`src/rtl/priority_encoder_stream.sv`:
```
// Streaming priority encoder: accepts a W-bit request vector and walks its set
// bits in priority order, emitting up to LANES indices per output beat.
//
// state | meaning
// IDLE  | no vector held, in_ready high, out_valid low
// BUSY  | a beat is presented on out_*; res holds bits not yet presented
//
// res always holds the bits that remain *after* the beat currently on out_*,
// so out_last and the next beat can both be decided from res alone.
module priority_encoder_stream #(
   parameter int W     = 16,
   parameter int LANES = 2,
   parameter int DIR   = 0,
   localparam int IW   = $clog2(W)
) (
   input  logic                clk,
   input  logic                rst_n,
   input  logic                in_valid,
   output logic                in_ready,
   input  logic [W-1:0]        in_vec,
   output logic                out_valid,
   input  logic                out_ready,
   output logic [LANES*IW-1:0] out_index,
   output logic [LANES-1:0]    out_mask,
   output logic                out_last,
   output logic                out_empty
);

   typedef enum logic {IDLE = 1'b0, BUSY = 1'b1} state_t;

   state_t              state;
   logic [W-1:0]        res;

   logic                fire_out;
   logic                accept;
   logic [W-1:0]        src;
   logic [W-1:0]        rem;
   logic [LANES*IW-1:0] sel_index;
   logic [LANES-1:0]    sel_mask;
   logic                sel_last;
   logic                sel_empty;

   assign fire_out = out_valid && out_ready;
   assign in_ready = (state == IDLE) || (fire_out && out_last);
   assign accept   = in_valid && in_ready;

   // Pick up to LANES set bits from the next source (new vector or residual),
   // one find-first per lane, masking each winner before the next lane looks.
   always_comb begin
      src       = accept ? in_vec : res;
      rem       = src;
      sel_index = '0;
      sel_mask  = '0;
      for (int k = 0; k < LANES; k++) begin
         logic hit;
         int   pos;
         hit = 1'b0;
         pos = 0;
         for (int j = 0; j < W; j++) begin
            pos = (DIR != 0) ? (W - 1 - j) : j;
            if (!hit && rem[pos]) begin
               hit                     = 1'b1;
               sel_index[k*IW +: IW]   = IW'(pos);
               sel_mask[k]             = 1'b1;
               rem[pos]                = 1'b0;
            end
         end
      end
      sel_last  = (rem == '0);
      sel_empty = (src == '0);
   end

   // Control FSM with registered beat outputs; a new vector may be taken in
   // the same cycle the final beat of the previous one is consumed.
   always_ff @(posedge clk or negedge rst_n) begin
      if (!rst_n) begin
         state     <= IDLE;
         res       <= '0;
         out_valid <= 1'b0;
         out_index <= '0;
         out_mask  <= '0;
         out_last  <= 1'b0;
         out_empty <= 1'b0;
      end else if (accept || (fire_out && !out_last)) begin
         state     <= BUSY;
         res       <= rem;
         out_valid <= 1'b1;
         out_index <= sel_index;
         out_mask  <= sel_mask;
         out_last  <= sel_last;
         out_empty <= sel_empty;
      end else if (fire_out) begin
         state     <= IDLE;
         res       <= '0;
         out_valid <= 1'b0;
         out_index <= '0;
         out_mask  <= '0;
         out_last  <= 1'b0;
         out_empty <= 1'b0;
      end
   end

   logic [LANES-1:0] mask_inc;
   assign mask_inc = out_mask + 1'b1;

   // Structural sanity on the presented beat.
   a_idle_no_valid : assert property (@(posedge clk) disable iff (!rst_n)
      (state == IDLE) |-> !out_valid);
   a_mask_contig : assert property (@(posedge clk) disable iff (!rst_n)
      (out_mask & mask_inc) == '0);

   for (genvar g = 0; g < LANES - 1; g++) begin : g_mono
      a_monotonic : assert property (@(posedge clk) disable iff (!rst_n)
         out_mask[g+1] |-> ((DIR != 0)
            ? (out_index[(g+1)*IW +: IW] < out_index[g*IW +: IW])
            : (out_index[(g+1)*IW +: IW] > out_index[g*IW +: IW])));
   end

endmodule

```
`config.mk`:
```
export PLATFORM = ihp-sg13g2
export DESIGN_NAME = priority_encoder_stream
export DESIGN_NICKNAME = d
export VERILOG_FILES = /design/src/rtl/priority_encoder_stream.sv
export SDC_FILE = /design/constraint.sdc
export NUM_CORES = 1
export LEC_CHECK = 0
export BUFFER_PORTS_ARGS = -buffer_cell sg13g2_buf_4
export CAP_MARGIN = 20
export CELL_PAD_IN_SITES_DETAIL_PLACEMENT = 1
export CELL_PAD_IN_SITES_GLOBAL_PLACEMENT = 1
export CORE_ASPECT_RATIO = 0.9
export CORE_MARGIN = 35
export CORE_UTILIZATION = 49
export DETAILED_ROUTE_END_ITERATION = 7
export PLACE_DENSITY = 0.93
export SLEW_MARGIN = 20
export SYNTH_ARGS = -nofsm -noshare
export SYNTH_HDL_FRONTEND = slang
export SYNTH_SLANG_ARGS = --single-unit
```
`constraint.sdc`:
```
create_clock -name clk -period 4.8 [get_ports clk]
set_input_delay 0.24 -clock clk [delete_from_list [all_inputs] [get_ports clk]]
set_output_delay 0.24 -clock clk [all_outputs]
set_load 0.03 [all_outputs]
```
# ---- Yosys cells after proc, flatten, opt, wreduce, memory -nomap -nowiden
# Index checks and enable logic that the tools add are counted.
dict set report op_classes {
  bitwise 1
  muxes 101
  n_reduce_logical 68
}
# operator n
set op_table {}
lappend op_table {{4-bit 2-to-1 mux} 28}
lappend op_table {{1-bit 2-to-1 mux} 66}
lappend op_table {{16-bit 2-to-1 mux} 3}
lappend op_table {{1-bit logical AND} 33}
lappend op_table {{16-bit zero test} 2}
lappend op_table {{1-bit zero test} 30}
lappend op_table {{8-bit 2-to-1 mux} 2}
lappend op_table {{2-bit 2-to-1 mux} 2}
lappend op_table {{1-bit logical OR} 2}
lappend op_table {{2-bit nonzero test} 1}
lappend op_table {{1-bit NOT} 1}
dict set report word_totals {
  ff_bits 29
  output_inout_bits 14
  input_bits 20
  word_cells 176
}

# ---- Longest topological paths before layout
# Gate-level depths: netlist (run 1).
dict set report logic_depth {
  word_depth 55
  depth_mapped 10
  depth_no_buf 8
}

# ---- Least setup slack after synthesis (run 1)
# OpenSTA, ideal clock, no wires.
dict set report synth_path {
  kind {register to register}
  startpoint {register state}
  endpoint {register out_index[6]}
  stages_incl_launch_ff 10
  path_buffers 1
  t_required_ps 4669
  setup_ps 131
  period_less_slack_ps 1719
  arrival_ps 1588
  path_slack_ps 3081
  cell_sequence {dfrbpq_1 inv_1 o21ai_1 buf_4 mux2_2 a221oi_1 or3_2 nor3_1 nor4_1 a22oi_1}
}
dict set report synth_via {
  elab_chain_len 54
  elab_cells_between_ends 125
  classes_between {59 x mux; 1 x bitwise; 65 x reduce/logical}
}
# item line_no
set synth_rtl {}
lappend synth_rtl {{start: declaration} 31} ;# state_t state;
lappend synth_rtl {{start signal: assignment} 77} ;# state <= IDLE;
lappend synth_rtl {{start signal: assignment} 85} ;# state <= BUSY;
lappend synth_rtl {{start signal: assignment} 93} ;# state <= IDLE;
lappend synth_rtl {{1-bit logical AND (2 in a row)} --}
lappend synth_rtl {{1-bit logical OR} 44} ;# assign in_ready = (state == IDLE) || (fire_out && out_last);
lappend synth_rtl {{1-bit logical AND} 45} ;# assign accept = in_valid && in_ready;
lappend synth_rtl {{16-bit 2-to-1 mux} 50} ;# src = accept ? in_vec : res;
lappend synth_rtl {{1-bit 2-to-1 mux} 61} ;# if (!hit && rem[pos]) begin
lappend synth_rtl {{1-bit zero test} 61}
lappend synth_rtl {{1-bit logical AND} 61}
lappend synth_rtl {{1-bit 2-to-1 mux} 61}
lappend synth_rtl {{[... 37 more ...]} --}
lappend synth_rtl {{1-bit logical AND or 1-bit 2-to-1 mux (tied branches)} 61}
lappend synth_rtl {{1-bit 2-to-1 mux or 1-bit zero test (tied branches)} 61}
lappend synth_rtl {{1-bit zero test or 1-bit logical AND (tied branches)} 61}
lappend synth_rtl {{1-bit logical AND or 1-bit 2-to-1 mux (tied branches)} 61}
lappend synth_rtl {{1-bit 2-to-1 mux or 1-bit zero test (tied branches)} 61}
lappend synth_rtl {{1-bit logical AND} 61}
lappend synth_rtl {{4-bit 2-to-1 mux} 61}
lappend synth_rtl {{8-bit 2-to-1 mux} 84} ;# end else if (accept || (fire_out && !out_last)) begin
lappend synth_rtl {{end signal: assignment} 88} ;# out_index <= sel_index;
lappend synth_rtl {{end: declaration} 23} ;# output logic [LANES*IW-1:0] out_index,
# Parallel ways exist; a longest one is shown, timed or not.
# A chain may end at the register's enable or synchronous reset.

# ---- Worst setup path after layout (run 1)
dict set report layout_path {
  startpoint {register out_last}
  endpoint {register out_index[6]}
}
dict set report layout_via {
  elab_chain_len 53
  elab_cells_between_ends 124
  classes_between {59 x mux; 65 x reduce/logical}
}
# item line_no
set layout_rtl {}
lappend layout_rtl {{start: declaration} 25} ;# output logic out_last,
lappend layout_rtl {{start signal: assignment} 90} ;# out_last <= sel_last;
lappend layout_rtl {{1-bit logical AND} 44}
lappend layout_rtl {{1-bit logical OR} 44}
lappend layout_rtl {{1-bit logical AND} 45}
lappend layout_rtl {{16-bit 2-to-1 mux} 50}
lappend layout_rtl {{1-bit 2-to-1 mux} 61}
lappend layout_rtl {{1-bit zero test} 61}
lappend layout_rtl {{1-bit logical AND} 61}
lappend layout_rtl {{1-bit 2-to-1 mux} 61}
lappend layout_rtl {{[... 37 more ...]} --}
lappend layout_rtl {{1-bit logical AND or 1-bit 2-to-1 mux (tied branches)} 61}
lappend layout_rtl {{1-bit 2-to-1 mux or 1-bit zero test (tied branches)} 61}
lappend layout_rtl {{1-bit zero test or 1-bit logical AND (tied branches)} 61}
lappend layout_rtl {{1-bit logical AND or 1-bit 2-to-1 mux (tied branches)} 61}
lappend layout_rtl {{1-bit 2-to-1 mux or 1-bit zero test (tied branches)} 61}
lappend layout_rtl {{1-bit logical AND} 61}
lappend layout_rtl {{4-bit 2-to-1 mux} 61}
lappend layout_rtl {{8-bit 2-to-1 mux} 84}
# Parallel ways exist; a longest one is shown, timed or not.

==> results of run 1 <==
## metrics by stage
stage	util [%]	cell area, um2	hold slack (ns)
CTS	57.7	5040	0.230
global placement	56.9	4960	0.276
floorplan	-	4480	0.282
detailed placement	56.9	4960	0.284
global route	57.7	5040	0.219
finish	57.7	5040	0.235
## layout make-up
cell class              count  area [um2]
flip-flops and latches     27        1320
multi-input cells         285        2930
clock inverters             1        5.44
clock buffers               5        72.6
fillers                   637        3690
inverters                  13        70.8
repair buffers             55         639
## synth_stat cells (all sizes together)
cell type,n
a21o,14
nor3,16
o21ai,36
nor2b,2
inv,13
nand3b,3
and3,3
mux2,22
or3,2
nor4,5
and4,4
nand2,54
nand3,13
nand2b,10
xnor2,3
dfrbpq,27
and2,18
or4,2
or2,3
a21oi,24
a221oi,8
a22oi,19
nor2,19
buf,16
nand4,5
## critical path, stage by stage, from the launching register on
cell	delay, ns
dfrbpq_1	0.25
nand2_2	0.10
a21oi_2	0.17
buf_1	0.21
buf_1	0.18
buf_1	0.20
mux2_1	0.15
buf_1	0.16
nand4_1	0.28
a21o_1	0.18
a22oi_1	0.12
nand2b_1	0.14
a22oi_1	0.07
## registers in the layout, summed over array words and instances (netlist names)
register   flops
out_index      8
state          1
out_empty      1
out_mask       2
res           14
out_last       1
## routing by layer
layer / vias to the layer above / GRT usage, % / wire length, um
Metal5: - / 0 / 40
Metal4: 3 / 0 / 311
Metal3: 58 / 10.0 / 5660
Metal2: 1355 / 13.9 / 6240
Metal1: 1345 / - / -
## logic make-up (layout without fill, tap and decap cells)
group / after synthesis / count (layout)
buffers and inverters: 29 / 74
XOR/XNOR: 3 / 3
multiplexers: 22 / 22
flip-flops: 27 / 27
AO/OA/AOI/OAI: 101 / 101
AND/OR/NAND/NOR: 159 / 159
## power breakdown
part	internal (W)	switching, W
registers	0.000369	0.0000232
clock network	0.0000394	0.0000524
logic	0.000169	0.000261
total	0.000577	0.000336
## final timing paths
path | slack, ns | to | from
min reg2reg | 0.29 | out_index[0]$_DFFE_PN0P_ | out_index[0]$_DFFE_PN0P_
min in group clk | 0.28 | state$_DFFE_PN0P_ | in_valid
max | 2.46 | out_index[6]$_DFFE_PN0P_ | out_last$_DFFE_PN0P_
min | 0.23 | out_index[1]$_DFFE_PN0P_ | rst_n
max in group asynchronous | 4.04 | res[11]$_DFFE_PN0P_ | rst_n
max reg2reg | 2.46 | out_index[6]$_DFFE_PN0P_ | out_last$_DFFE_PN0P_
==> qor.yml, run 1 <==
timing:
  fin_crit_sh_pct: 48.8
  period_minus_slack_ns: 2.34
  setup_tns_ns: 0
  rsz0062_at_grt: "no"
  drv_slew: 0
  finClkSkew_ns: 0.0101
  relSlewSlack_pct: 81.2
  tightest_slew_ns: 0.470
  drv_fanout: 0
  setup_viol: 0
  hold_viol_final: 0
  setup_ws_ns: 2.46
  max_freq_mhz: 427
global_route:
  antenna_found_initial: 0
  grt_pass1_wl_um: 18800
  grt_pass1_vias: 2815
  grt_use_total_pct: 5.89
  grt_start_max_net_pins: 9
  gr-total-overflow: 0
hold_path:
  hold_path.class: "input pin to asynchronous set/reset pin"
setup_path:
  r2r_cells: 12
  worstPathRequired_ns: 4.86
  crit_type: "flip-flop to flip-flop"
  cp_max_fo: 8
  cp.arrival_ns: 2.40
  endpoint_kind: "flip-flop"
  worstSetupStartpointType: "flip-flop"
pwr:
  ir_drop_v: 0.00232
  powerDensity_nw_per_um2: 181
  p_total_w: 0.000914
  p_leak_nw: 214
detailed_routing:
  drc_errors: 0
  drt_wl_total_um: 12200
  drt-initial-drc-count: 179
  vias_per_cell: 7.15
  post_drt_wl_per_cell_um: 31.7
  drtPass1Iterations: 4
  via_count: 2761
  ant_nets: 0
cts:
  clk_latency_ns: 0.20
  numCtsBuffers: 5
  clkTransAtPathRegs_ns: 0.06
  htreeDepth: 2
  cts_resized: 0
  clk_path_buf_depth: 2
  cts_setup_buffers: 0
  tritoncts: "done"
  holdBufCountCts: 0
  cts.sinks: 27
  clock-root-buffer: "buf_4"
logic_synthesis:
  postSynthNetCount: 361
  synth_comb_area_leader: "simple AND/OR/NAND/NOR gates"
  netlist.area_leader.share_pct: 29.5
  synth.area.top_cells: "dfrbpq_1, nand2_1, mux2_1, o21ai_1, a21oi_1"
  synthMuxAreaShare_pct: 9.00
  yosysSeqAreaShare_pct: 29.5
  synth_top_cell_by_area: "dfrbpq_1"
  yosysUniqueCellTypes: 35
  syn-instance-count: 341
  synth.avg_cell_area_um2: 13.1
  synth-simple-area-share_pct: 31.9
  yosys_warnings: 1
  synth_xor_area_share_pct: 0.973
  synth-compound-area-share_pct: 23.4
  synth-seq-cells: 27
  syn-cell-area_um2: 4480
finish:
  final_common_cell: "nand2_1"
  final_cell_mix: "nand2_1, buf_4, o21ai_1, dfrbpq_1, a21oi_1"
  nNetsFinal: 407
  insertedDiodeCount: 0
  area_growth_pct: 12.5
  layout-drive-gt1-share_pct: 12.7
  stdcell_count: 386
die:
  die_w_um: 171
  well_tap_count: 0
  die_h_um: 161
  start_util_pct: 51.3
  ioPinCount: 34
  dieArea_um2: 27400
  coreArea_um2: 8720
  rows: 23
placement:
  dp.cells: 380
  pre_cts_slack_ns: 2.47
  dp_hpwl_um: 10100
  gp_congestion: 0.489
  port-buffer-count: 33
status:
  status: "completed"
flow_run:
  max-cap-violations: 0
Note: power is estimated with default switching activity, not from simulation.
==> run 2, diff against run 1 <==
- CORE_UTILIZATION: 49 -> 41
- PLACE_DENSITY: 0.93 -> 0.83
- clock period: 4.8 -> 2 ns (I/O delays scaled with it)
==> run 2 against run 1 <==
Final area is 2.2% higher. First-iteration DRC count down 15%. Sequential power rose by 140%.
==> qor.yml, run 2 (same netlist as run 1, synthesis figures left out) <==
pwr:
  ir_drop_v: 0.00421  # was 0.00232 V
  switching_share_pct: 36.1  # was 36.8%
  powerDensity_nw_per_um2: 427  # was 181 nW/um2
  p_seq_share_pct: 42.8  # was 42.9%
  p_comb_share_pct: 47.5  # was 47.0%
  p_leak_nw: 311  # was 214 nW
  p_int_w: 0.00141  # was 0.000577 W
  p_total_w: 0.00220  # was 0.000914 W
  clkPwrFrac_pct: 9.7  # was 10.1%
  p_switching_w: 0.000793  # was 0.000336 W
detailed_routing:
  drc_errors: 0  # unchanged
  topRoutingLayerUsed: "Metal5"  # unchanged
  ant_nets: 0  # unchanged
  drt_wl_total_um: 12200  # about the same
  route.metal4.wl_um: 601  # was 311 um
  drt-initial-drc-count: 152  # was 179
  vias_per_cell: 6.87  # was 7.15
  post_drt_wl_per_cell_um: 30.6  # was 31.7 um
  drt-metal2-wl_um: 6050  # was 6240 um
  via_count: 2733  # was 2761
  wl_metal3_um: 5490  # was 5660 um
  drtPass1Iterations: 4  # unchanged
setup_path:
  path_cells: "and2_2 -> o21ai_1 -> buf_2 -> buf_1 -> a22oi_1 -> a221oi_1 -> buf_2 -> buf_1 -> nor3_2 -> nand4_1 -> and4_1 -> o21ai_1"  # was nand2_2 -> a21oi_2 -> buf_1 -> buf_1 -> buf_1 -> mux2_1 -> buf_1 -> nand4_1 -> a21o_1 -> a22oi_1 -> nand2b_1 -> a22oi_1
  crit_buf_inv: 4  # unchanged
  endpoint_kind: "flip-flop"  # unchanged
  critPathTopFamily: "simple AND/OR/NAND/NOR gates"  # was buffers and inverters
  cpPeakStageDelay_ns: 0.26  # was 0.28 ns
  cpMaxStageDelayCell: "dfrbpq_1"  # was nand4_1
  worstPathRequired_ns: 2.07  # was 4.86 ns
  crit_type: "flip-flop to flip-flop"  # unchanged
  worstSetupStartpointType: "flip-flop"  # unchanged
  cp.arrival_ns: 1.94  # was 2.40 ns
  cp_max_fo: 6  # was 8
die:
  die_w_um: 180  # was 171 um
  rows: 25  # was 23
  well_tap_count: 0  # unchanged
  dieArea_um2: 30500  # was 27400 um2
  ioPinCount: 34  # unchanged
  start_util_pct: 43.1  # was 51.3%
  die_h_um: 169  # was 161 um
  coreArea_um2: 10400  # was 8720 um2
finish:
  area_growth_pct: 15.0  # was 12.5%
  seqCellArea_um2: 1320  # unchanged
  regMostFlops: "res"  # unchanged
  multi_input_area_um2: 2940  # was 2930 um2
  nNetsFinal: 419  # was 407
  insertedDiodeCount: 0  # unchanged
  final_common_cell: "nand2_1"  # unchanged
  layout-drive-gt1-share_pct: 14.6  # was 12.7%
  final_cell_mix: "nand2_1, buf_4, o21ai_1, dfrbpq_1, buf_1"  # was nand2_1, buf_4, o21ai_1, dfrbpq_1, a21oi_1
  top_regs: "res (14), out_index (8), out_mask (2)"  # unchanged
  fill_cells: 772  # was 637
  largest_reg_flops: 14  # unchanged
global_route:
  gr-total-overflow: 0  # unchanged
  grt_pass1_wl_um: 19000  # was 18800 um
  grt_pass1_vias: 2876  # was 2815
  antenna_found_initial: 0  # unchanged
  grt_use_total_pct: 5.26  # was 5.89%
  grt_start_max_net_pins: 9  # unchanged
placement:
  gp_congestion: 0.485  # was 0.489
  port-buffer-count: 33  # unchanged
  pre_cts_slack_ns: 0.127  # was 2.47 ns
  dp_hpwl_um: 10000  # was 10100 um
cts:
  htreeDepth: 2  # unchanged
  numCtsBuffers: 5  # unchanged
  clk_path_buf_depth: 2  # unchanged
  tritoncts: "done"  # unchanged
  cts.sinks: 27  # unchanged
  clock-root-buffer: "buf_4"  # unchanged
  clk_latency_ns: 0.20  # about the same
  clkTransAtPathRegs_ns: 0.05  # was 0.06 ns
  holdBufCountCts: 0  # unchanged
timing:
  hold_viol_final: 0  # unchanged
  tightest_slew_ns: 0.375  # was 0.470 ns
  period_minus_slack_ns: 1.87  # was 2.34 ns
  rsz0062_at_grt: "no"  # unchanged
  finClkSkew_ns: 0.00516  # was 0.0101 ns
  drv_fanout: 0  # unchanged
  relSlewSlack_pct: 85.0  # was 81.2%
  hold_ws_ns: 0.0938  # was 0.235 ns
  drv_slew: 0  # unchanged
  max_freq_mhz: 535  # was 427 MHz
  fin_crit_sh_pct: 93.4  # was 48.8%
  setup_ws_ns: 0.131  # was 2.46 ns
  setup_viol: 0  # unchanged
  setup_tns_ns: 0  # unchanged
status:
  status: "completed"  # unchanged
hold_path:
  hold_path.class: "input pin to asynchronous set/reset pin"  # unchanged
flow_run:
  max-cap-violations: 0  # unchanged
run 2: what timing repair did:
item                       4_1_cts  5_1_grt
gates resized for setup          0        1
setup endpoints to repair        0        7
setup buffers                    0        2
run 2: path summary, 6_finish.rpt:
path / startpoint / to / slack [ns] / depth (start not counted)
setup / recovery: out_last$_DFFE_PN0P_ / out_index[4]$_DFFE_PN0P_ / 0.13 / 12
hold / removal: rst_n / res[10]$_DFFE_PN0P_ / 0.09 / 1
setup reg to reg: out_last$_DFFE_PN0P_ / out_index[4]$_DFFE_PN0P_ / 0.13 / 12
hold reg to reg: out_index[3]$_DFFE_PN0P_ / out_index[3]$_DFFE_PN0P_ / 0.29 / 2
max in group asynchronous: rst_n / out_index[7]$_DFFE_PN0P_ / 1.45 / 3
min in group clk: in_valid / state$_DFFE_PN0P_ / 0.15 / 3
run 2: per-stage QoR:
stage / util, % / std cells / instance area [um2]
2_1_floorplan: - / 341 / 4480
3_3_place_gp: 48.5 / 390 / 5040
3_5_place_dp: 48.5 / 390 / 5040
4_1_cts: 49.3 / 396 / 5120
5_1_grt: 49.6 / 398 / 5150
6_report: 49.6 / 398 / 5150
run 2: final cells by class:
cell class | count | area share (%)
timing repair buffer | 67 | 14.4
multi-input combinational | 285 | 57.0
sequential | 27 | 25.7
inverter | 13 | 1.37
clock inverter | 1 | 0.106
clock buffer | 5 | 1.41
run 2: power by group through the flow:
stage          combinational, W  sequential (W)  clock [W]
2_1_floorplan          0.000571         0.00103          0
3_3_place_gp            0.00102        0.000949          0
3_5_place_dp            0.00104        0.000953          0
4_1_cts                 0.00105        0.000941   0.000222
5_1_grt                 0.00114        0.000951   0.000239
6_report                0.00104        0.000940   0.000213
run 2: routing by layer:
layer | up-vias | global-route usage [%]
Metal3 | 91 | 8.76
Metal4 | 2 | 0
Metal5 | - | 0
Metal1 | 1369 | -
Metal2 | 1271 | 12.7
